Note: the PDK is modified. The flow below ran on ASAP7 with modified .lib files, in which the cells' delays, pin capacitances and power were randomly rescaled. The results are therefore not those of the original ASAP7. The other PDK files (.lef, .gds, wire RC) are unchanged.

`src/rtl/hl_reset_pkg.sv`:
```
// hl_reset_pkg: shared state encodings and default timing constants for the
// Hermes Lite reset sequencer.
package hl_reset_pkg;

    // Sequencer states; the numeric values are exported on seq_state for LEDs.
    typedef enum logic [1:0] {
        WAIT_LOCK = 2'd0,
        FILTER    = 2'd1,
        RELEASE   = 2'd2,
        RUN       = 2'd3
    } seq_state_e;

    // Default timing, in rstclk cycles.
    localparam int NSTAGE_DEF       = 4;
    localparam int CNT_W_DEF        = 16;
    localparam int LOCK_FILTER_DEF  = 256;
    localparam int STAGE_DELAY_DEF  = 1000;
    localparam int DEBOUNCE_DEF     = 64;
    localparam int LOCK_TIMEOUT_DEF = 50000;

endpackage

```
`src/rtl/reset_sequencer_if.sv`:
```
// reset_sequencer_if: request inputs and reset/status outputs of the reset
// sequencer. The master side is the sequencer, the slave side is the board
// wrapper that feeds it and consumes the per-domain resets.
//
// Request semantics: soft_reset is sampled on every rstclk edge and each
// cycle it is high counts as one re-sequence request; there is no
// acknowledge. pll_locked and ext_reset_n are asynchronous levels and are
// synchronised inside the sequencer.
interface reset_sequencer_if #(
    parameter int NSTAGE = 4
) ();
    logic              pll_locked;
    logic              ext_reset_n;
    logic              soft_reset;
    logic [NSTAGE-1:0] stage_rst_n;
    logic              seq_done;
    logic              lock_timeout;
    logic [7:0]        lock_loss_cnt;
    logic [1:0]        seq_state;

    modport master (
        input  pll_locked,
        input  ext_reset_n,
        input  soft_reset,
        output stage_rst_n,
        output seq_done,
        output lock_timeout,
        output lock_loss_cnt,
        output seq_state
    );

    modport slave (
        output pll_locked,
        output ext_reset_n,
        output soft_reset,
        input  stage_rst_n,
        input  seq_done,
        input  lock_timeout,
        input  lock_loss_cnt,
        input  seq_state
    );
endinterface

```
`src/rtl/sync_debounce.sv`:
```
// sync_debounce: 2-FF synchroniser for an active-low asynchronous input,
// followed by a low-time counter that emits a single-cycle request once the
// synchronised input has been low for DEBOUNCE consecutive cycles. The
// request re-arms only after the synchronised input returns high.
module sync_debounce
    import hl_reset_pkg::*;
#(
    parameter int DEBOUNCE = DEBOUNCE_DEF
) (
    input  logic clk,
    input  logic rst_n,
    input  logic async_in,
    output logic sync_out,
    output logic req
);

    localparam int            DW   = (DEBOUNCE > 1) ? $clog2(DEBOUNCE) : 1;
    localparam logic [DW-1:0] LAST = DW'(DEBOUNCE - 1);

    logic          meta;
    logic [DW-1:0] cnt;
    logic          fired;

    // Two-flop synchroniser; both flops clear to 0 on reset.
    always_ff @(posedge clk) begin
        if (!rst_n) begin
            meta     <= 1'b0;
            sync_out <= 1'b0;
        end else begin
            meta     <= async_in;
            sync_out <= meta;
        end
    end

    // Count synchronised low cycles (saturating) and remember that the
    // request for this low period has already been issued.
    always_ff @(posedge clk) begin
        if (!rst_n) begin
            cnt   <= '0;
            fired <= 1'b0;
        end else if (sync_out) begin
            cnt   <= '0;
            fired <= 1'b0;
        end else begin
            if (cnt != LAST) begin
                cnt <= cnt + 1'b1;
            end
            if (req) begin
                fired <= 1'b1;
            end
        end
    end

    // Request is high in the cycle the count sits at DEBOUNCE-1 with the
    // input still low, and only once per low period.
    assign req = !sync_out && (cnt == LAST) && !fired;

endmodule

```
`src/rtl/reset_sequencer.sv`:
```
// reset_sequencer: waits for a stable IF PLL lock, then releases NSTAGE
// active-low reset domains one at a time, STAGE_DELAY cycles apart. Loss of
// lock, a debounced external reset or a soft_reset pulse restarts the whole
// sequence from WAIT_LOCK.
module reset_sequencer
    import hl_reset_pkg::*;
#(
    parameter int NSTAGE       = NSTAGE_DEF,
    parameter int CNT_W        = CNT_W_DEF,
    parameter int LOCK_FILTER  = LOCK_FILTER_DEF,
    parameter int STAGE_DELAY  = STAGE_DELAY_DEF,
    parameter int DEBOUNCE     = DEBOUNCE_DEF,
    parameter int LOCK_TIMEOUT = LOCK_TIMEOUT_DEF
) (
    input  logic               rstclk,
    input  logic               rst_n,
    reset_sequencer_if.master  bus     // must be instantiated with the same NSTAGE
);

    localparam int IW = (NSTAGE > 1) ? $clog2(NSTAGE) : 1;

    // Thresholds truncated to the shared counter width.
    localparam logic [CNT_W-1:0] TIMEOUT_C  = CNT_W'(LOCK_TIMEOUT);
    localparam logic [CNT_W-1:0] TIMEOUT_M1 = CNT_W'(LOCK_TIMEOUT - 1);
    localparam logic [CNT_W-1:0] FILT_LAST  = CNT_W'(LOCK_FILTER - 1);
    localparam logic [CNT_W-1:0] STG_LAST   = CNT_W'(STAGE_DELAY - 1);
    localparam logic [IW-1:0]    LAST_IDX   = IW'(NSTAGE - 1);

    logic lk_m;
    logic lk_s;
    logic ext_s;
    logic ext_req;
    logic abort;

    seq_state_e        state;
    logic [CNT_W-1:0]  cnt;
    logic [IW-1:0]     idx;
    logic [NSTAGE-1:0] stage_q;
    logic              done_q;
    logic              timeout_q;
    logic [7:0]        loss_q;

    // Plain 2-FF synchroniser for the PLL lock; no debounce is wanted here
    // because any lock drop must restart the sequence.
    always_ff @(posedge rstclk) begin
        if (!rst_n) begin
            lk_m <= 1'b0;
            lk_s <= 1'b0;
        end else begin
            lk_m <= bus.pll_locked;
            lk_s <= lk_m;
        end
    end

    sync_debounce #(
        .DEBOUNCE (DEBOUNCE)
    ) u_ext_db (
        .clk      (rstclk),
        .rst_n    (rst_n),
        .async_in (bus.ext_reset_n),
        .sync_out (ext_s),
        .req      (ext_req)
    );

    // Any of these restarts the sequence when outside WAIT_LOCK.
    assign abort = !lk_s || ext_req || bus.soft_reset;

    // Sequencer FSM with registered outputs. An abort outside WAIT_LOCK
    // takes priority over all progress; while the button is held (ext_s=0)
    // FILTER and RELEASE stall so the domains stay in reset.
    always_ff @(posedge rstclk) begin
        if (!rst_n) begin
            state     <= WAIT_LOCK;
            cnt       <= '0;
            idx       <= '0;
            stage_q   <= '0;
            done_q    <= 1'b0;
            timeout_q <= 1'b0;
            loss_q    <= '0;
        end else if (state != WAIT_LOCK && abort) begin
            state   <= WAIT_LOCK;
            cnt     <= '0;
            idx     <= '0;
            stage_q <= '0;
            done_q  <= 1'b0;
            // Only a lock drop while fully running counts as a lock loss.
            if (state == RUN && !lk_s && loss_q != 8'hFF) begin
                loss_q <= loss_q + 8'd1;
            end
        end else begin
            case (state)
                WAIT_LOCK: begin
                    if (ext_req || bus.soft_reset) begin
                        cnt <= '0;
                    end else if (lk_s) begin
                        state <= FILTER;
                        cnt   <= '0;
                    end else if (cnt != TIMEOUT_C) begin
                        cnt <= cnt + 1'b1;
                        if (cnt == TIMEOUT_M1) begin
                            timeout_q <= 1'b1;
                        end
                    end
                end
                FILTER: begin
                    if (ext_s) begin
                        if (cnt == FILT_LAST) begin
                            state <= RELEASE;
                            cnt   <= '0;
                            idx   <= '0;
                        end else begin
                            cnt <= cnt + 1'b1;
                        end
                    end
                end
                RELEASE: begin
                    if (ext_s) begin
                        if (cnt == STG_LAST) begin
                            stage_q[idx] <= 1'b1;
                            cnt          <= '0;
                            if (idx == LAST_IDX) begin
                                state  <= RUN;
                                done_q <= 1'b1;
                            end else begin
                                idx <= idx + 1'b1;
                            end
                        end else begin
                            cnt <= cnt + 1'b1;
                        end
                    end
                end
                RUN: begin
                    done_q <= 1'b1;
                end
                default: begin
                    state <= WAIT_LOCK;
                    cnt   <= '0;
                end
            endcase
        end
    end

    assign bus.stage_rst_n   = stage_q;
    assign bus.seq_done      = done_q;
    assign bus.lock_timeout  = timeout_q;
    assign bus.lock_loss_cnt = loss_q;
    assign bus.seq_state     = state;

endmodule

```
`src/flat_wrapper.sv`:
```
// flat-port wrapper written by rule: the top's interface ports become plain ports
module reset_sequencer_flat import hl_reset_pkg::*;
#(
    parameter int NSTAGE       = NSTAGE_DEF,
    parameter int CNT_W        = CNT_W_DEF,
    parameter int LOCK_FILTER  = LOCK_FILTER_DEF,
    parameter int STAGE_DELAY  = STAGE_DELAY_DEF,
    parameter int DEBOUNCE     = DEBOUNCE_DEF,
    parameter int LOCK_TIMEOUT = LOCK_TIMEOUT_DEF
)
  (rstclk, rst_n, bus_pll_locked, bus_ext_reset_n, bus_soft_reset, bus_stage_rst_n, bus_seq_done, bus_lock_timeout, bus_lock_loss_cnt, bus_seq_state);
  reset_sequencer_if #(.NSTAGE(NSTAGE)) bus_i ();
  input  logic rstclk;
  input  logic rst_n;
  input wire logic [$bits(bus_i.pll_locked)-1:0] bus_pll_locked;
  input wire logic [$bits(bus_i.ext_reset_n)-1:0] bus_ext_reset_n;
  input wire logic [$bits(bus_i.soft_reset)-1:0] bus_soft_reset;
  output wire logic [$bits(bus_i.stage_rst_n)-1:0] bus_stage_rst_n;
  output wire logic [$bits(bus_i.seq_done)-1:0] bus_seq_done;
  output wire logic [$bits(bus_i.lock_timeout)-1:0] bus_lock_timeout;
  output wire logic [$bits(bus_i.lock_loss_cnt)-1:0] bus_lock_loss_cnt;
  output wire logic [$bits(bus_i.seq_state)-1:0] bus_seq_state;
  assign bus_i.pll_locked = bus_pll_locked;
  assign bus_i.ext_reset_n = bus_ext_reset_n;
  assign bus_i.soft_reset = bus_soft_reset;
  assign bus_stage_rst_n = bus_i.stage_rst_n;
  assign bus_seq_done = bus_i.seq_done;
  assign bus_lock_timeout = bus_i.lock_timeout;
  assign bus_lock_loss_cnt = bus_i.lock_loss_cnt;
  assign bus_seq_state = bus_i.seq_state;
  reset_sequencer #(.NSTAGE(NSTAGE), .CNT_W(CNT_W), .LOCK_FILTER(LOCK_FILTER), .STAGE_DELAY(STAGE_DELAY), .DEBOUNCE(DEBOUNCE), .LOCK_TIMEOUT(LOCK_TIMEOUT)) u_core (.rstclk(rstclk), .rst_n(rst_n), .bus(bus_i));
endmodule
```
`config.mk`:
```
export PLATFORM = asap7
export DESIGN_NAME = reset_sequencer_flat
export DESIGN_NICKNAME = d
export VERILOG_FILES = /design/src/rtl/hl_reset_pkg.sv /design/src/rtl/reset_sequencer_if.sv /design/src/rtl/sync_debounce.sv /design/src/rtl/reset_sequencer.sv /design/src/flat_wrapper.sv
export SDC_FILE = /design/constraint.sdc
export NUM_CORES = 1
export LEC_CHECK = 0
export BUFFER_PORTS_ARGS = -buffer_cell BUFx2_ASAP7_75t_R
export CORE_MARGIN = 1
export CORE_UTILIZATION = 40
export CORNER = TC
export CTS_BUF_LIST = BUFx8_ASAP7_75t_R BUFx16f_ASAP7_75t_R
export DETAILED_ROUTE_END_ITERATION = 7
export GPL_TIMING_DRIVEN = 0
export PLACE_DENSITY_LB_ADDON = 0.2
export SYNTH_ARGS = -nofsm -noshare
export SYNTH_HDL_FRONTEND = slang
export SYNTH_SLANG_ARGS = --single-unit
export TC_NLDM_LIB_FILES = /design/modified/asap7sc7p5t_AO_RVT_TT_nldm_211120.lib /design/modified/asap7sc7p5t_INVBUF_RVT_TT_nldm_220122.lib /design/modified/asap7sc7p5t_OA_RVT_TT_nldm_211120.lib /design/modified/asap7sc7p5t_SIMPLE_RVT_TT_nldm_211120.lib /design/modified/asap7sc7p5t_SEQ_RVT_TT_nldm_220123.lib
```
`constraint.sdc`:
```
# times in ps, capacitances in fF
create_clock -name rstclk -period 400 [get_ports rstclk]
set_input_delay 40 -clock rstclk [delete_from_list [all_inputs] [get_ports rstclk]]
set_output_delay 40 -clock rstclk [all_outputs]
set_load 3 [all_outputs]
```
`asap7_excerpts/config.mk`:
```
# Some lines of asap7/config.mk
# The design's config.mk overrides what is set with ?=.
export DONT_USE_CELLS          = *x1p*_ASAP7* *xp*_ASAP7*
export DONT_USE_CELLS          += SDF* ICG*
export PLACE_DENSITY ?= 0.60
export MIN_ROUTING_LAYER       ?= M2
export MIN_CLK_ROUTING_LAYER   ?= M4
export MAX_ROUTING_LAYER       ?= M7
```
`asap7_excerpts/tech.lef`:
```
# Some lines of asap7/lef/asap7_tech_1x_201209.lef
LAYER M2
  TYPE ROUTING ;
  DIRECTION HORIZONTAL ;
  WIDTH 0.018 ;
  PITCH 0.045 0.036 ;
END M2
LAYER M3
  TYPE ROUTING ;
  DIRECTION VERTICAL ;
  PITCH 0.036 ;
  WIDTH 0.018 ;
END M3
LAYER M4
  TYPE ROUTING ;
  DIRECTION HORIZONTAL ;
  PITCH 0.048 ;
  WIDTH 0.024 ;
END M4
LAYER M5
  TYPE ROUTING ;
  DIRECTION VERTICAL ;
  PITCH 0.048 ;
  WIDTH 0.024 ;
END M5
LAYER M6
  TYPE ROUTING ;
  DIRECTION HORIZONTAL ;
  PITCH 0.064 ;
  WIDTH 0.032 ;
END M6
LAYER M7
  TYPE ROUTING ;
  DIRECTION VERTICAL ;
  PITCH 0.064 ;
  WIDTH 0.032 ;
  TYPE ROUTING ;
  DIRECTION VERTICAL ;
END M7
# Some lines of asap7/lef/asap7sc7p5t_28_R_1x_220121a.lef
SITE asap7sc7p5t
  CLASS CORE ;
  SIZE 0.054 BY 0.270 ;
END asap7sc7p5t
```
`asap7_excerpts/setRC.tcl`:
```
# Some lines of asap7/setRC.tcl
# Resistance in kohm and capacitance in fF, per um of wire. Final timing uses extracted values instead.
set_layer_rc -layer M2 -resistance 4.62311E-02 -capacitance 1.84542E-01
set_layer_rc -layer M3 -resistance 3.63251E-02 -capacitance 1.53955E-01
set_layer_rc -layer M4 -resistance 2.03083E-02 -capacitance 1.89434E-01
set_layer_rc -layer M5 -resistance 1.93005E-02 -capacitance 1.71593E-01
set_layer_rc -layer M6 -resistance 1.18619E-02 -capacitance 1.76146E-01
set_layer_rc -layer M7 -resistance 1.25311E-02 -capacitance 1.47030E-01
set_wire_rc -signal -resistance 3.23151E-02 -capacitance 1.73323E-01
set_wire_rc -clock -resistance 5.13971E-02 -capacitance 1.44549E-01
```
`asap7_excerpts/modified/cells.lib`:
```
/* modified .lib: these are not the original PDK's values */
/* An excerpt, not the whole library; the values are the modified ones that the flow read. Cells:
   for some kinds of gate, the type with the most total area after synthesis of the first run. Some
   cells of the worst setup path after synthesis of the first run are included. Some of that path's
   arcs have their delay table, with only the index points near the path's slews and loads. Further
   tables are examples, with their first few index points only. Units and nominal conditions, the
   same in each file, are given once. Other cells, attributes and tables are omitted. */
/* /design/modified/asap7sc7p5t_AO_RVT_TT_nldm_211120.lib (modified) */
library (asap7sc7p5t_AO_RVT_TT_nldm_211120) {
  delay_model : table_lookup;
  capacitive_load_unit (1,ff);
  leakage_power_unit : "1pW";
  time_unit : "1ps";
  voltage_unit : "1V";
  input_threshold_pct_fall : 50;
  input_threshold_pct_rise : 50;
  nom_voltage : 0.7;
  output_threshold_pct_fall : 50;
  output_threshold_pct_rise : 50;
  slew_lower_threshold_pct_fall : 10;
  slew_lower_threshold_pct_rise : 10;
  slew_upper_threshold_pct_fall : 90;
  slew_upper_threshold_pct_rise : 90;
  lu_table_template (delay_template_7x7_x1) {
    variable_1 : input_net_transition;
    variable_2 : total_output_net_capacitance;
  }
  cell (AO21x1_ASAP7_75t_R) {
    area : 0.08748;
    leakage_power () {
      value : 92.2131;
    }
    pin (Y) {
      direction : output;
      function : "(A1 * A2) + (B)";
      timing () {
        related_pin : "A1";
        timing_sense : positive_unate;
        timing_type : combinational;
        cell_rise (delay_template_7x7_x1) {
          index_1 ("5, 10, 20");
          index_2 ("0.72, 1.44, 2.88");
          values ( \
            "26.7573, 32.0091, 41.5521", \
            "28.5353, 33.7845, 43.3188", \
            "31.8011, 37.0559, 46.6096" \
          );
        }
      }
    }
    pin (A1) {
      direction : input;
      capacitance : 0.628308;
      rise_capacitance : 0.628308;
      fall_capacitance : 0.618651;
    }
    pin (A2) {
      direction : input;
      capacitance : 0.644123;
      rise_capacitance : 0.644123;
      fall_capacitance : 0.643659;
    }
    pin (B) {
      direction : input;
      capacitance : 0.644933;
      rise_capacitance : 0.637896;
      fall_capacitance : 0.644933;
    }
  }
}
/* /design/modified/asap7sc7p5t_INVBUF_RVT_TT_nldm_220122.lib (modified) */
library (asap7sc7p5t_INVBUF_RVT_TT_nldm_211120) {
  lu_table_template (delay_template_7x7_x1) {
    variable_1 : input_net_transition;
    variable_2 : total_output_net_capacitance;
  }
  cell (BUFx2_ASAP7_75t_R) {
    area : 0.0729;
    leakage_power () {
      value : 126.876;
    }
    pin (Y) {
      direction : output;
      function : "A";
      timing () {
        related_pin : "A";
        timing_sense : positive_unate;
        timing_type : combinational;
        cell_fall (delay_template_7x7_x1) {
          index_1 ("10, 20, 40");
          index_2 ("2.88, 5.76, 11.52, 23.04");
          values ( \
            "20.2055, 24.7846, 33.2051, 49.6216", \
            "23.3326, 27.8535, 36.3627, 52.7711", \
            "29.0768, 33.674, 42.1284, 58.4637" \
          );
        }
      }
    }
    pin (A) {
      direction : input;
      capacitance : 0.560993;
      rise_capacitance : 0.560993;
      fall_capacitance : 0.560941;
    }
  }
  cell (INVx1_ASAP7_75t_R) {
    area : 0.04374;
    leakage_power () {
      value : 61.3906;
    }
    pin (Y) {
      direction : output;
      function : "!A";
      timing () {
        related_pin : "A";
        timing_sense : negative_unate;
        timing_type : combinational;
        cell_rise (delay_template_7x7_x1) {
          index_1 ("5, 10, 20");
          index_2 ("0.72, 1.44");
          values ( \
            "6.49272, 9.25077", \
            "8.1774, 10.9189", \
            "10.8976, 14.3525" \
          );
        }
      }
    }
    pin (A) {
      direction : input;
      capacitance : 0.762511;
      rise_capacitance : 0.762511;
      fall_capacitance : 0.762166;
    }
  }
}
/* /design/modified/asap7sc7p5t_OA_RVT_TT_nldm_211120.lib (modified) */
library (asap7sc7p5t_OA_RVT_TT_nldm_211120) {
  lu_table_template (delay_template_7x7_x1) {
    variable_1 : input_net_transition;
    variable_2 : total_output_net_capacitance;
  }
  cell (OA21x2_ASAP7_75t_R) {
    area : 0.10206;
    leakage_power () {
      value : 225.834;
    }
    pin (Y) {
      direction : output;
      function : "(A1 * B) + (A2 * B)";
      timing () {
        related_pin : "A1";
        timing_sense : positive_unate;
        timing_type : combinational;
        cell_rise (delay_template_7x7_x1) {
          index_1 ("5, 10");
          index_2 ("1.44, 2.88, 5.76");
          values ( \
            "18.5107, 21.7472, 27.3646", \
            "19.8454, 23.0797, 28.6901" \
          );
        }
      }
    }
    pin (A1) {
      direction : input;
      capacitance : 0.538043;
      rise_capacitance : 0.530731;
      fall_capacitance : 0.538043;
    }
    pin (A2) {
      direction : input;
      capacitance : 0.567344;
      rise_capacitance : 0.566406;
      fall_capacitance : 0.567344;
    }
    pin (B) {
      direction : input;
      capacitance : 0.555474;
      rise_capacitance : 0.555474;
      fall_capacitance : 0.548158;
    }
  }
}
/* /design/modified/asap7sc7p5t_SIMPLE_RVT_TT_nldm_211120.lib (modified) */
library (asap7sc7p5t_SIMPLE_RVT_TT_nldm_211120) {
  lu_table_template (delay_template_7x7_x1) {
    variable_1 : input_net_transition;
    variable_2 : total_output_net_capacitance;
  }
  power_lut_template (power_template_7x7_x1) {
    variable_1 : input_transition_time;
    variable_2 : total_output_net_capacitance;
  }
  cell (AND4x1_ASAP7_75t_R) {
    area : 0.10206;
    leakage_power () {
      value : 71.8597;
    }
    pin (Y) {
      direction : output;
      function : "(A * B * C * D)";
      internal_power () {
        related_pin : "D";
        rise_power (power_template_7x7_x1) {
          index_1 ("5, 10, 20");
          index_2 ("0.72, 1.44, 2.88");
          values ( \
            "0.109981, 0.113875, 0.118963", \
            "0.106506, 0.110292, 0.115294", \
            "0.101864, 0.10548, 0.110328" \
          );
        }
      }
    }
    pin (A) {
      direction : input;
      capacitance : 0.832468;
      rise_capacitance : 0.830848;
      fall_capacitance : 0.832468;
    }
    pin (B) {
      direction : input;
      capacitance : 0.773529;
      rise_capacitance : 0.773529;
      fall_capacitance : 0.757637;
    }
    pin (C) {
      direction : input;
      capacitance : 0.769026;
      rise_capacitance : 0.769026;
      fall_capacitance : 0.750526;
    }
    pin (D) {
      direction : input;
      capacitance : 0.794891;
      rise_capacitance : 0.794891;
      fall_capacitance : 0.776723;
    }
  }
  cell (AND5x1_ASAP7_75t_R) {
    area : 0.11664;
    pin (Y) {
      direction : output;
      function : "(A * B * C * D * E)";
      timing () {
        related_pin : "C";
        timing_sense : positive_unate;
        timing_type : combinational;
        cell_fall (delay_template_7x7_x1) {
          index_1 ("20, 40, 80");
          index_2 ("5.76, 11.52");
          values ( \
            "36.5266, 52.503", \
            "42.2387, 58.222", \
            "50.9215, 66.8551" \
          );
        }
      }
    }
    pin (A) {
      direction : input;
      capacitance : 0.721636;
      rise_capacitance : 0.71896;
      fall_capacitance : 0.721636;
    }
    pin (B) {
      direction : input;
      capacitance : 0.654727;
      rise_capacitance : 0.654727;
      fall_capacitance : 0.639772;
    }
    pin (C) {
      direction : input;
      capacitance : 0.653428;
      rise_capacitance : 0.653428;
      fall_capacitance : 0.63684;
    }
    pin (D) {
      direction : input;
      capacitance : 0.655442;
      rise_capacitance : 0.655442;
      fall_capacitance : 0.637374;
    }
    pin (E) {
      direction : input;
      capacitance : 0.707034;
      rise_capacitance : 0.707034;
      fall_capacitance : 0.687561;
    }
  }
  cell (MAJx2_ASAP7_75t_R) {
    area : 0.13122;
    leakage_power () {
      value : 155.346;
    }
    pin (Y) {
      direction : output;
      function : "(A * B) + (A * C) + (B * C)";
      timing () {
        related_pin : "A";
        timing_sense : positive_unate;
        timing_type : combinational;
        cell_rise (delay_template_7x7_x1) {
          index_1 ("5, 10");
          index_2 ("1.44, 2.88");
          values ( \
            "18.7536, 22.0814", \
            "20.0302, 23.3513" \
          );
        }
      }
    }
    pin (A) {
      direction : input;
      capacitance : 0.675308;
      rise_capacitance : 0.674897;
      fall_capacitance : 0.675308;
    }
    pin (B) {
      direction : input;
      capacitance : 1.27431;
      rise_capacitance : 1.26421;
      fall_capacitance : 1.27431;
    }
    pin (C) {
      direction : input;
      capacitance : 1.08368;
      rise_capacitance : 1.08368;
      fall_capacitance : 1.08274;
    }
  }
  cell (NAND2x1_ASAP7_75t_R) {
    area : 0.08748;
    leakage_power () {
      value : 95.7973;
    }
    pin (Y) {
      direction : output;
      function : "(!A) + (!B)";
      timing () {
        related_pin : "A";
        timing_sense : negative_unate;
        timing_type : combinational;
        cell_rise (delay_template_7x7_x1) {
          index_1 ("5, 10");
          index_2 ("0.72, 1.44");
          values ( \
            "14.943, 19.2115", \
            "17.4132, 21.8218" \
          );
        }
      }
    }
    pin (A) {
      direction : input;
      capacitance : 1.15851;
      rise_capacitance : 1.15851;
      fall_capacitance : 1.11615;
    }
    pin (B) {
      direction : input;
      capacitance : 1.15869;
      rise_capacitance : 1.15695;
      fall_capacitance : 1.15869;
    }
  }
  cell (NOR2x1_ASAP7_75t_R) {
    area : 0.08748;
    leakage_power () {
      value : 100.937;
    }
    pin (Y) {
      direction : output;
      function : "(!A * !B)";
      timing () {
        related_pin : "A";
        timing_sense : negative_unate;
        timing_type : combinational;
        cell_rise (delay_template_7x7_x1) {
          index_1 ("5, 10");
          index_2 ("0.72, 1.44, 2.88");
          values ( \
            "12.8197, 16.695, 24.3296", \
            "14.8966, 18.8025, 26.4767" \
          );
        }
      }
    }
    pin (A) {
      direction : input;
      capacitance : 1.13154;
      rise_capacitance : 1.08903;
      fall_capacitance : 1.13154;
    }
    pin (B) {
      direction : input;
      capacitance : 1.14941;
      rise_capacitance : 1.14941;
      fall_capacitance : 1.14662;
    }
  }
  cell (OR3x1_ASAP7_75t_R) {
    area : 0.08748;
    leakage_power () {
      value : 95.8229;
    }
    pin (Y) {
      direction : output;
      function : "(A) + (B) + (C)";
      timing () {
        related_pin : "A";
        timing_sense : positive_unate;
        timing_type : combinational;
        cell_fall (delay_template_7x7_x1) {
          index_1 ("5, 10, 20");
          index_2 ("0.72, 1.44");
          values ( \
            "32.9546, 37.5557", \
            "34.2856, 38.8881", \
            "37.9596, 42.5509" \
          );
        }
      }
      internal_power () {
        related_pin : "C";
        rise_power (power_template_7x7_x1) {
          index_1 ("5, 10");
          index_2 ("0.72, 1.44");
          values ( \
            "0.155523, 0.16203", \
            "0.149789, 0.156175" \
          );
        }
      }
    }
    pin (A) {
      direction : input;
      capacitance : 0.680235;
      rise_capacitance : 0.680235;
      fall_capacitance : 0.677824;
    }
    pin (B) {
      direction : input;
      capacitance : 0.636021;
      rise_capacitance : 0.623004;
      fall_capacitance : 0.636021;
    }
    pin (C) {
      direction : input;
      capacitance : 0.63635;
      rise_capacitance : 0.622119;
      fall_capacitance : 0.63635;
    }
  }
  cell (XNOR2x2_ASAP7_75t_R) {
    area : 0.16038;
    leakage_power () {
      value : 208.153;
    }
    pin (Y) {
      direction : output;
      function : "(A * B) + (!A * !B)";
      timing () {
        related_pin : "A";
        timing_sense : positive_unate;
        timing_type : combinational;
        when : "B";
        cell_rise (delay_template_7x7_x1) {
          index_1 ("5, 10, 20");
          index_2 ("1.44, 2.88");
          values ( \
            "24.3551, 28.4654", \
            "25.6392, 29.7489", \
            "28.1395, 32.2357" \
          );
        }
      }
    }
    pin (A) {
      direction : input;
      capacitance : 1.08937;
      rise_capacitance : 1.0846;
      fall_capacitance : 1.08937;
    }
    pin (B) {
      direction : input;
      capacitance : 1.05319;
      rise_capacitance : 1.05319;
      fall_capacitance : 0.936062;
    }
  }
}
/* /design/modified/asap7sc7p5t_SEQ_RVT_TT_nldm_220123.lib (modified) */
library (asap7sc7p5t_SEQ_RVT_TT_nldm_220123) {
  lu_table_template (delay_template_7x7) {
    variable_1 : input_net_transition;
    variable_2 : total_output_net_capacitance;
  }
  power_lut_template (passive_power_template_7x1) {
    variable_1 : input_transition_time;
  }
  cell (DFFHQNx1_ASAP7_75t_R) {
    area : 0.2916;
    leakage_power () {
      value : 140.14;
    }
    pin (QN) {
      direction : output;
      function : "IQN";
      timing () {
        related_pin : "CLK";
        timing_sense : non_unate;
        timing_type : rising_edge;
        cell_fall (delay_template_7x7) {
          index_1 ("5, 10");
          index_2 ("1.44, 2.88, 5.76, 11.52");
          values ( \
            "50.6291, 58.9449, 71.3712, 92.0028", \
            "52.3665, 60.6831, 73.1098, 93.7363" \
          );
        }
      }
    }
    pin (CLK) {
      direction : input;
      capacitance : 0.621904;
      rise_capacitance : 0.621552;
      fall_capacitance : 0.621904;
      internal_power () {
        when : "(!D * !QN)";
        fall_power (passive_power_template_7x1) {
          index_1 ("5, 10, 20");
          values ( \
            "0.70582, 0.701598, 0.694342" \
          );
        }
      }
    }
    pin (D) {
      direction : input;
      capacitance : 0.732057;
      rise_capacitance : 0.732057;
      fall_capacitance : 0.727975;
    }
    ff (IQN,IQNN) {
      clocked_on : "CLK";
      next_state : "!D";
    }
  }
}
```
# results with the modified .lib
### Cells and area after synthesis of the first run, for the excerpt's cell types

Cells by type
* DFFHQNx1: number 45, area 13.122 sq um
* AND4x1: number 22, area 2.245 sq um
* OR3x1: number 22, area 1.925 sq um
* INVx1: number 37, area 1.618 sq um
* AND5x1: number 13, area 1.516 sq um
* OA21x2: number 14, area 1.429 sq um
* BUFx2: number 18, area 1.312 sq um
* NAND2x1: number 15, area 1.312 sq um
* NOR2x1: number 15, area 1.312 sq um
* AO21x1: number 10, area 0.875 sq um
* XNOR2x2: number 4, area 0.642 sq um
* MAJx2: number 1, area 0.131 sq um
* other types (19): number 81, area 8.602 sq um
* all cells: number 297, area 36.042 sq um

### Cell delays on the worst setup path before layout of the first run

Ideal clock, no wire load.

* path type: flip-flop to flip-flop
* launch clock arrival: 0.0 ps

Arcs
* DFFHQNx1: timing arc CLK to QN, edge in and out rise to fall, input slew 0.0 ps, fanout 5, load 3.93 fF, arc delay 61.7 ps, output arrival 61.7 ps
* OR4x2: timing arc A to Y, edge in and out fall to fall, input slew 41.6 ps, fanout 5, load 4.70 fF, arc delay 75.6 ps, output arrival 137.3 ps
* OR5x1: timing arc E to Y, edge in and out fall to fall, input slew 37.1 ps, fanout 5, load 3.28 fF, arc delay 82.7 ps, output arrival 220.0 ps
* AND5x1: timing arc C to Y, edge in and out fall to fall, input slew 43.6 ps, fanout 3, load 2.65 fF, arc delay 34.4 ps, output arrival 254.4 ps
* OR3x1: timing arc B to Y, edge in and out fall to fall, input slew 18.9 ps, fanout 4, load 2.50 fF, arc delay 49.5 ps, output arrival 303.9 ps
* BUFx2: timing arc A to Y, edge in and out fall to fall, input slew 31.5 ps, fanout 10, load 7.18 fF, arc delay 33.3 ps, output arrival 337.2 ps
* AND5x1: timing arc E to Y, edge in and out fall to fall, input slew 24.9 ps, fanout 1, load 0.68 fF, arc delay 25.6 ps, output arrival 362.8 ps
* OR3x1: timing arc A to Y, edge in and out fall to fall, input slew 7.7 ps, fanout 1, load 0.73 fF, arc delay 33.7 ps, output arrival 396.5 ps

* arrival: 396.5 ps
* required time: 392.5 ps
* path slack: -4.1 ps

# results with the modified .lib
==> flow_summary.json, run 1 <==
{
  "dr.pass1.iters": 4,
  "cp-start-kind": "flop",
  "initial_core_util_pct": 41.5,
  "crit_fanout": 10,
  "seq_area_frac_synth_pct": 36.4,
  "drive_gt1_share_pct": 33.5,
  "setup_viol": 0,
  "netlist_instances": 297,
  "critPathSlowestCell": "OR5x1",
  "ios": 21,
  "syn2layout_area_growth_pct": 17.2,
  "nNetsFinal": 344,
  "grt_pass1_wl_um": 1140,
  "core-area_um2": 86.8,
  "ys_seq_elements": 45,
  "ctsHoldBuffers": 0,
  "cpLargestDelayFamily": "simple AND/OR/NAND/NOR gates",
  "synth_comb_area_leader": "simple AND/OR/NAND/NOR gates",
  "synth-xor-area-share_pct": 2.22,
  "yosys_warnings": 1,
  "wl_um": 695,
  "via_per_inst": 6.76,
  "maxCapViolations": 0,
  "post-route-min-period_ps": 393,
  "rsz0062_at_grt": "true",
  "syn-cell-area_um2": 36.0,
  "die_w_um": 11.5,
  "antenna-diode-count": 0,
  "ant_nets": 0,
  "grt_remaining_overflow": 0,
  "power_density_mw_per_mm2": 7540,
  "cts-root-buf": "BUFx8",
  "place_congestion": 0.520,
  "htree_levels": 2,
  "port_buffers": 20,
  "cts_tree": "done",
  "status": "complete, no violations",
  "hold_violations": 0,
  "min_period_over_period_pct": 98.3,
  "drtIter0Drc": 81,
  "synth-compound-area-share_pct": 12.3,
  "grt_use_total_pct": 6.51,
  "endpoint_kind": "flop",
  "cts.sinks": 45,
  "drc": 0,
  "die_area_um2": 132,
  "critPathRequiredTime_ps": 438,
  "setup_tns_ps": 0,
  "critPathKind": "reg2reg",
  "clk_path_buf_depth": 2,
  "insertion_delay_ps": 45,
  "synth.avg_cell_area_um2": 0.121,
  "fillerInstances": 462,
  "finClkSkew_ps": 3.47,
  "min_path_type": "in2reg",
  "max_stage_delay_ps": 73,
  "grt_pass1_vias": 2470,
  "worst_pin_slew_ps": 83.6,
  "final_cell_mix": "DFFHQNx1, INVx1, BUFx2",
  "fmax_mhz": 2540,
  "wl_per_cell_um": 1.70,
  "critPathBufInv": 2,
  "power_leakage_nw": 36.9,
  "arrival_ps": 431,
  "worst_hold_slack_ps": 8.32,
  "synthSimpleGateAreaFrac_pct": 39.5,
  "dp_hpwl_um": 503,
  "max_slew_margin_pct": 73.9,
  "syn_nets": 302,
  "cts_made_buffers": 5,
  "synth.distinct_cells": 31,
  "grt_max_degree": 16,
  "synth-adder-area-share_pct": 0.364,
  "cp_cell_sequence": "OR4x2 -> OR5x1 -> BUFx3 -> AND5x1 -> OR3x1 -> BUFx3 -> AND5x1 -> OR3x1",
  "vias": 2758,
  "max-vdd-ir-drop_mv": 2.40,
  "maxSlewViolCount": 0,
  "clk_pin_slew_ps": 19,
  "die_h_um": 11.5,
  "num_rows": 34,
  "final_common_cell": "DFFHQNx1"
}
## routing by layer
metal / vias up / share of wire [%] / routed length, um / track usage (%)
M1: 1127 / - / - / -
M2: 1487 / 43 / 299 / 15.8
M3: 123 / 48 / 335 / 12.7
M4: 21 / 6.6 / 46 / 1.68
M5: 0 / 2.0 / 14 / 1.43
M6: 0 / 0 / 0 / 0
M7: - / 0 / 0 / 0
## path summary, 6_finish.rpt
check        slack, ps                   start             to  depth (start not counted)
min                  8          bus_pll_locked    u_core.lk_m                          2
max reg2reg          7  u_core.u_ext_db.cnt[2]  u_core.cnt[4]                          8
max                  7  u_core.u_ext_db.cnt[2]  u_core.cnt[4]                          8
min reg2reg         60             u_core.lk_m    u_core.lk_s                          2
## cell type report
| class | instances | area (um2) | area share, % |
|---|---|---|---|
| multi-input cells | 194 | 19.8 | 46.9 |
| flip-flops and latches | 45 | 13.1 | 31.1 |
| clock inverters | 3 | 0.277 | 0.656 |
| plain buffers | 21 | 1.75 | 4.14 |
| well taps | 68 | 1.98 | 4.70 |
| repair buffers | 35 | 2.77 | 6.56 |
| clock buffers | 5 | 0.875 | 2.07 |
| inverters | 37 | 1.62 | 3.83 |
## cell families after synthesis
| group | count (synthesis) |
|---|---|
| AND/OR/NAND/NOR | 147 |
| adder cells (fa/ha/maj) | 1 |
| XOR/XNOR | 5 |
| AO/OA/AOI/OAI | 41 |
| flip-flops | 45 |
| buffers and inverters | 58 |
## through the flow
stage / total power [mW] / instance area [um2] / util (%) / instances / setup slack [ps]
after floorplan: 0.191 / 36.1 / - / 297 / -0.557
after global placement: 0.195 / 39.5 / 45.5 / 385 / -32.1
after detailed placement: 0.195 / 39.5 / 45.5 / 385 / -29.8
after CTS: 0.319 / 41.7 / 48.1 / 405 / 2.96
after global routing: 0.324 / 42.2 / 48.7 / 408 / -0.967
final: 0.318 / 42.2 / 48.7 / 408 / 6.73
## cells in the mapped netlist
cell | count | area, um2
AND2x2 | 13 | 1.14
AND2x4 | 1 | 0.146
AND3x1 | 24 | 2.10
AND4x1 | 22 | 2.25
AND5x1 | 13 | 1.52
AO21x1 | 10 | 0.875
AO32x1 | 1 | 0.117
AOI211x1 | 1 | 0.175
AOI21x1 | 3 | 0.350
BUFx2 | 18 | 1.31
BUFx3 | 1 | 0.0875
BUFx6f | 2 | 0.292
DFFHQNx1 | 45 | 13.1
INVx1 | 37 | 1.62
MAJx2 | 1 | 0.131
NAND2x1 | 15 | 1.31
NOR2x1 | 15 | 1.31
NOR2x2 | 1 | 0.146
NOR3x1 | 5 | 0.802
OA211x2 | 4 | 0.467
OA21x2 | 14 | 1.43
OA33x2 | 1 | 0.146
OAI21x1 | 5 | 0.583
OAI22x1 | 2 | 0.292
OR2x2 | 6 | 0.525
OR3x1 | 22 | 1.92
OR4x1 | 6 | 0.612
OR4x2 | 1 | 0.117
OR5x1 | 3 | 0.350
XNOR2x2 | 4 | 0.642
XOR2x2 | 1 | 0.160
## worst reg2reg max path, stage by stage, from the launching register on
cell	delay [ps]
DFFHQNx1	63
OR4x2	61
OR5x1	73
BUFx3	26
AND5x1	21
OR3x1	49
BUFx3	32
AND5x1	26
OR3x1	35
## state kept, by name (all words and copies together), names as in the netlist
signal and flops:
u_core.cnt 16, u_core.bus.lock_loss_cnt 8, u_core.u_ext_db.cnt 6, u_core.bus.stage_rst_n 4
u_core.bus.seq_state 2, u_core.idx 2, u_core.bus.lock_timeout 1, u_core.bus.seq_done 1
u_core.lk_m 1, u_core.lk_s 1, u_core.u_ext_db.fired 1, u_core.u_ext_db.meta 1
u_core.u_ext_db.sync_out 1
## what timing repair did
action,in CTS,in global routing
pin swaps,5,10
setup endpoints to repair,24,22
setup buffers,12,3
gates resized for setup,2,5
## where the power goes
group          internal [mW]  switching (mW)  leakage, nW
Clock                 0.0646          0.0611         1.51
Combinational         0.0126          0.0127         29.3
Sequential             0.166         0.00157         6.07
(Power assumes the default switching activity.)
==> run 2, diff against run 1 <==
==> constraint.sdc (replaced) <==
# times in ps, capacitances in fF
create_clock -name rstclk -period 472 [get_ports rstclk]
set_input_delay 47.2 -clock rstclk [delete_from_list [all_inputs] [get_ports rstclk]]
set_output_delay 47.2 -clock rstclk [all_outputs]
set_load 3 [all_outputs]
# results with the modified .lib
==> flow_summary.json, run 2 (synthesis gave the netlist of run 1 again) <==
{
  "grt_pass1_wl_um": 1120,
  "clk_path_buf_depth": 2,
  "fillerInstances": 465,
  "grt_max_degree": 15,
  "setup_viol": 0,
  "max_stage_delay_ps": 88,
  "arrival_ps": 479,
  "critPathRequiredTime_ps": 510,
  "final_cell_mix": "DFFHQNx1, INVx1, BUFx2",
  "ant_nets": 0,
  "cts_made_buffers": 5,
  "use_m4_pct": 1.59,
  "largest_register": "u_core.cnt",
  "cpLargestDelayFamily": "simple AND/OR/NAND/NOR gates",
  "max_slew_margin_pct": 74.2,
  "wl_um": 674,
  "cts.sinks": 45,
  "clockPowerShare_pct": 38.9,
  "p_sw_uw": 60.2,
  "min_period_over_period_pct": 93.4,
  "cts-root-buf": "BUFx8",
  "power_density_mw_per_mm2": 6460,
  "drtIter0Drc": 61,
  "fmax_mhz": 2270,
  "swShare_pct": 22.9,
  "maxSlewViolCount": 0,
  "use_m3_pct": 11.9,
  "setup_tns_ps": 0,
  "wl_per_cell_um": 1.72,
  "nNetsFinal": 329,
  "grt_pass1_vias": 2439,
  "die_h_um": 11.5,
  "port_buffers": 20,
  "cts_tree": "done",
  "cp_cell_sequence": "OR4x2 -> OR5x1 -> AND5x1 -> OR3x1 -> BUFx2 -> AND5x1 -> OR3x1",
  "rsz0062_at_grt": "false",
  "drc": 0,
  "insertion_delay_ps": 44,
  "cp-start-kind": "flop",
  "min_path_type": "in2reg",
  "critPathSlowestCell": "OR5x1",
  "hold_violations": 0,
  "seqPwrFrac_pct": 54.4,
  "power.internal_uw": 202,
  "worst_pin_slew_ps": 82.6,
  "syn2layout_area_growth_pct": 12.6,
  "status": "complete, no violations",
  "cts_setup_buffers": 0,
  "critPathBufInv": 1,
  "grt_use_total_pct": 6.31,
  "top_usage_layer": "M2",
  "die_area_um2": 132,
  "via_per_inst": 6.89,
  "ctsHoldBuffers": 0,
  "final-seq-area_um2": 13.1,
  "endpoint_kind": "flop",
  "vias": 2706,
  "m2_usage_pct": 15.8,
  "clk_pin_slew_ps": 18,
  "maxCapViolations": 0,
  "dpl_cell_area_um2": 39.5,
  "ios": 21,
  "die_w_um": 11.5,
  "power_leakage_nw": 34.0,
  "drive_gt1_share_pct": 29.2,
  "pwr-share-comb_pct": 6.7,
  "post-route-min-period_ps": 441,
  "largest_reg_flops": 16,
  "num_rows": 34,
  "crit_fanout": 10,
  "dr.pass1.iters": 3,
  "dp_hpwl_um": 493,
  "antenna-diode-count": 0,
  "critPathKind": "reg2reg",
  "final_common_cell": "DFFHQNx1",
  "ctsResizeCount": 0,
  "max-vdd-ir-drop_mv": 2.24,
  "htree_levels": 2,
  "final_area_um2": 40.6,
  "place_congestion": 0.521,
  "grt_remaining_overflow": 0,
  "finClkSkew_ps": 3.03,
  "multi_input_area_um2": 19.6,
  "initial_core_util_pct": 41.5,
  "core-area_um2": 86.8
}
run 2: changes by cell type in the layout (fill, tap and decap cells not counted), sizes merged:
cell	previous run	this run
BUF	61	46
run 2: power by group through the flow:
stage                     Combinational (mW)  Sequential, mW  Clock [mW]
after floorplan                       0.0148           0.147           0
after global placement                0.0177           0.147           0
after detailed placement              0.0177           0.148           0
after CTS                             0.0177           0.143       0.103
after global routing                  0.0184           0.142       0.106
final                                 0.0177           0.142       0.102
run 2: worst paths after layout:
check / startpoint / end / slack [ps] / cells past startpoint
setup / recovery: u_core.u_ext_db.cnt[0] / u_core.cnt[8] / 31 / 7
hold / removal: bus_pll_locked / u_core.lk_m / 17 / 2
setup reg to reg: u_core.u_ext_db.cnt[0] / u_core.cnt[8] / 31 / 7
hold reg to reg: u_core.lk_m / u_core.lk_s / 59 / 2
run 2: metrics by stage:
stage	total power [mW]	utilization (%)	std cells	hold WS, ps	setup WS, ps
floorplan	0.162	-	297	51.1	67.9
global placement	0.165	45.5	385	59.5	37.9
detailed placement	0.165	45.5	385	59.6	39.2
CTS	0.263	46.8	393	16.3	34.0
global route	0.267	46.8	393	15.9	19.2
finish	0.262	46.8	393	16.5	31.0
run 2: worst reg2reg max path: stages (launching register included):
cell	delay, ps
DFFHQNx1	70
OR4x2	79
OR5x1	88
AND5x1	38
OR3x1	56
BUFx2	39
AND5x1	30
OR3x1	35
run 2: per-layer routing:
metal / wire length [um] / vias to the layer above
M7: 0 / -
M6: 0 / 0
M5: 14 / 0
M4: 48 / 19
M3: 309 / 139
M2: 302 / 1451
M1: - / 1097
run 2: final cells by class:
type	count	area share [%]
multi-input cells	194	48.3
flip-flops and latches	45	32.3
well taps	68	4.89
plain buffers	21	4.17
inverters	37	3.99
repair buffers	20	3.59
clock buffers	5	2.16
clock inverters	3	0.539
==> run 3, diff against run 2 <==
--- a/config.mk
+++ b/config.mk
@@ -15,5 +15,7 @@
 export PLACE_DENSITY_LB_ADDON = 0.2
 export SYNTH_ARGS = -nofsm -noshare
 export SYNTH_HDL_FRONTEND = slang
+export SYNTH_HIERARCHICAL = 1
+export SYNTH_MINIMUM_KEEP_SIZE = 0
 export SYNTH_SLANG_ARGS = --single-unit
 export TC_NLDM_LIB_FILES = /design/modified/asap7sc7p5t_AO_RVT_TT_nldm_211120.lib /design/modified/asap7sc7p5t_INVBUF_RVT_TT_nldm_220122.lib /design/modified/asap7sc7p5t_OA_RVT_TT_nldm_211120.lib /design/modified/asap7sc7p5t_SIMPLE_RVT_TT_nldm_211120.lib /design/modified/asap7sc7p5t_SEQ_RVT_TT_nldm_220123.lib
==> constraint.sdc (replaced) <==
# times in ps, capacitances in fF
create_clock -name rstclk -period 380 [get_ports rstclk]
set_input_delay 38 -clock rstclk [delete_from_list [all_inputs] [get_ports rstclk]]
set_output_delay 38 -clock rstclk [all_outputs]
set_load 3 [all_outputs]
# results with the modified .lib
==> flow_summary.json, run 3 <==
{
  "status": "finished, violations left",
  "violations": "negative setup slack",
  "cts_made_buffers": 5,
  "setup_viol": 2,
  "max_stage_delay_ps": 72,
  "port_buffers": 20,
  "largest_reg_flops": 16,
  "die_h_um": 11.4,
  "worst_pin_slew_ps": 111,
  "synth.avg_cell_area_um2": 0.123,
  "max_slew_margin_pct": 65.4,
  "nNetsFinal": 343,
  "critPathRequiredTime_ps": 412,
  "syn-cell-area_um2": 35.5,
  "cts.sinks": 45,
  "cpLargestDelayFamily": "simple AND/OR/NAND/NOR gates",
  "cts_tree": "done",
  "grt_use_total_pct": 6.15,
  "netlist_instances": 288,
  "synth_commonest_cells": "DFFHQNx1, INVx1, NAND2x1",
  "cp_cell_sequence": "OR4x2 -> NOR3x2 -> AND3x4 -> NOR2x2 -> AND4x2 -> NAND3x2 -> AND4x2 -> AO31x2 -> AND3x2",
  "cpMostUsedCell": "AND4x2",
  "place_congestion": 0.520,
  "drtIter0Drc": 45,
  "seq_area_frac_synth_pct": 37.0,
  "ios": 21,
  "num_rows": 34,
  "min_path_type": "in2reg",
  "yosysTopAreaCellShare_pct": 37.0,
  "hold_violations": 0,
  "syn_nets": 293,
  "dr.pass1.iters": 3,
  "cp-start-kind": "flop",
  "die_w_um": 11.4,
  "power_leakage_nw": 37.8,
  "dp_hpwl_um": 476,
  "grt_pass1_wl_um": 1080,
  "critPathSlowestCell": "OR4x2",
  "fin_util_pct": 49.8,
  "clk_path_buf_depth": 2,
  "core-area_um2": 85.8,
  "die_area_um2": 130,
  "maxSlewViolCount": 0,
  "max-vdd-ir-drop_mv": 3.08,
  "synth.distinct_cells": 30,
  "antenna-diode-count": 0,
  "ys_top_cells_by_area": "DFFHQNx1, INVx1, NAND2x1",
  "insertion_delay_ps": 44,
  "drc": 0,
  "ant_nets": 0,
  "largest_register": "u_core/cnt",
  "synth_async_sr_flop_share_pct": 0,
  "wl_per_cell_um": 1.61,
  "ys_seq_elements": 45,
  "yosysTopAreaCell": "DFFHQNx1",
  "maxCapViolations": 0,
  "final_common_cell": "DFFHQNx1",
  "worst_hold_slack_ps": 9.00,
  "grt_max_degree": 14,
  "initial_core_util_pct": 41.3,
  "yosysMostFrequentCell": "DFFHQNx1",
  "power_density_mw_per_mm2": 9430,
  "ys.flop_type": "DFFHQNx1",
  "drive_gt1_share_pct": 40.2,
  "post-route-min-period_ps": 383,
  "critPathBufInv": 0,
  "wl_um": 654,
  "via_per_inst": 6.48,
  "min_period_over_period_pct": 101,
  "vias": 2631,
  "grt_pass1_vias": 2387,
  "syn2layout_area_growth_pct": 20.6,
  "finClkSkew_ps": 2.86,
  "clk_pin_slew_ps": 17,
  "final_cell_mix": "DFFHQNx1, INVx1, BUFx2",
  "critPathKind": "reg2reg",
  "endpoint_kind": "flop",
  "crit_fanout": 5,
  "yosys_warnings": 34,
  "fin_ws_ps": -3.08,
  "htree_levels": 2,
  "arrival_ps": 415,
  "fmax_mhz": 2610,
  "ctsHoldBuffers": 0,
  "cts-root-buf": "BUFx8",
  "fillerInstances": 466,
  "grt_remaining_overflow": 0,
  "rsz0062_at_grt": "true"
}
==> run 3: changes by cell type in the layout (fill, tap and decap cells not counted), sizes merged, moves of 5 or more <==
cell   delta
OA211     +5
OR3       -6
BUF      +10
AND3      -6
AO21      +7
AND5     -10
OR2       +6
AND4     -11
==> run 3: cell type report <==
type                            count  area, um2  share of cell area [%]
Buffer                              8      0.700                    1.64
Clock buffer                        5      0.875                    2.05
Clock inverter                      2      0.146                   0.341
Inverter                           38       1.66                    3.89
Multi-Input combinational cell    197       20.7                    48.5
Sequential cell                    45       13.1                    30.7
Tap cell                           68       1.98                    4.64
Timing Repair Buffer               43       3.53                    8.25
==> run 3: per-layer routing <==
metal	up-vias	global-route usage [%]	wire, um
M3	86	11.9	315
M7	-	0	0
M5	0	1.62	18
M6	0	0	0
M2	1432	14.9	288
M1	1091	-	-
M4	22	1.47	32
==> run 3: what timing repair did <==
action | CTS | global route
pin swaps | 8 | 10
endpoints found under the setup margin | 24 | 15
setup buffers | 14 | 9
resized for setup | 2 | 4
cloned | 0 | 0
==> run 3: cells by family after synthesis <==
family	after synthesis	share of synthesized area, %
xor gates and xnor gates	5	2.26
and+or+nand+nor	130	34.9
DFF	45	37.0
buffers and inverters	46	6.54
AOI/OAI and AO/OA	62	19.3
==> run 3: worst reg2reg max path, stage delays in order, from the launching register on <==
cell and delay (ps):
DFFHQNx1 56, OR4x2 72, NOR3x2 27, AND3x4 30, NOR2x2 16, AND4x2 23
NAND3x2 43, AND4x2 43, AO31x2 37, AND3x2 25
==> run 3: where the power goes <==
| group | switching, mW | internal [mW] | leakage [nW] |
|---|---|---|---|
| clock network | 0.0575 | 0.0647 | 1.29 |
| logic | 0.0496 | 0.0486 | 30.5 |
| registers | 0.00238 | 0.180 | 6.07 |
| total | 0.110 | 0.293 | 37.8 |
==> run 3: path summary, 6_finish.rpt <==
check	start	to	slack [ps]	cells after the start
worst max-delay path	u_core/u_ext_db/cnt[2]	u_core/cnt[15]	-3	9
worst min-delay path	bus_ext_reset_n	u_core/u_ext_db/meta	9	2
worst max register to register	u_core/u_ext_db/cnt[2]	u_core/cnt[15]	-3	9
worst min register to register	u_core/lk_m	u_core/lk_s	55	1
==> run 3: per-stage QoR <==
step | setup slack, ps | std cells | total power [mW] | setup TNS [ps] | cell area [um2]
CTS | -5.73 | 397 | 0.398 | -17.5 | 41.7
global placement | -37.5 | 376 | 0.274 | -453 | 39.3
floorplan | -19.6 | 288 | 0.263 | -97.2 | 35.9
detailed placement | -36.0 | 376 | 0.274 | -455 | 39.3
global route | -12.5 | 406 | 0.412 | -45.8 | 42.7
finish | -3.08 | 406 | 0.403 | -3.86 | 42.7
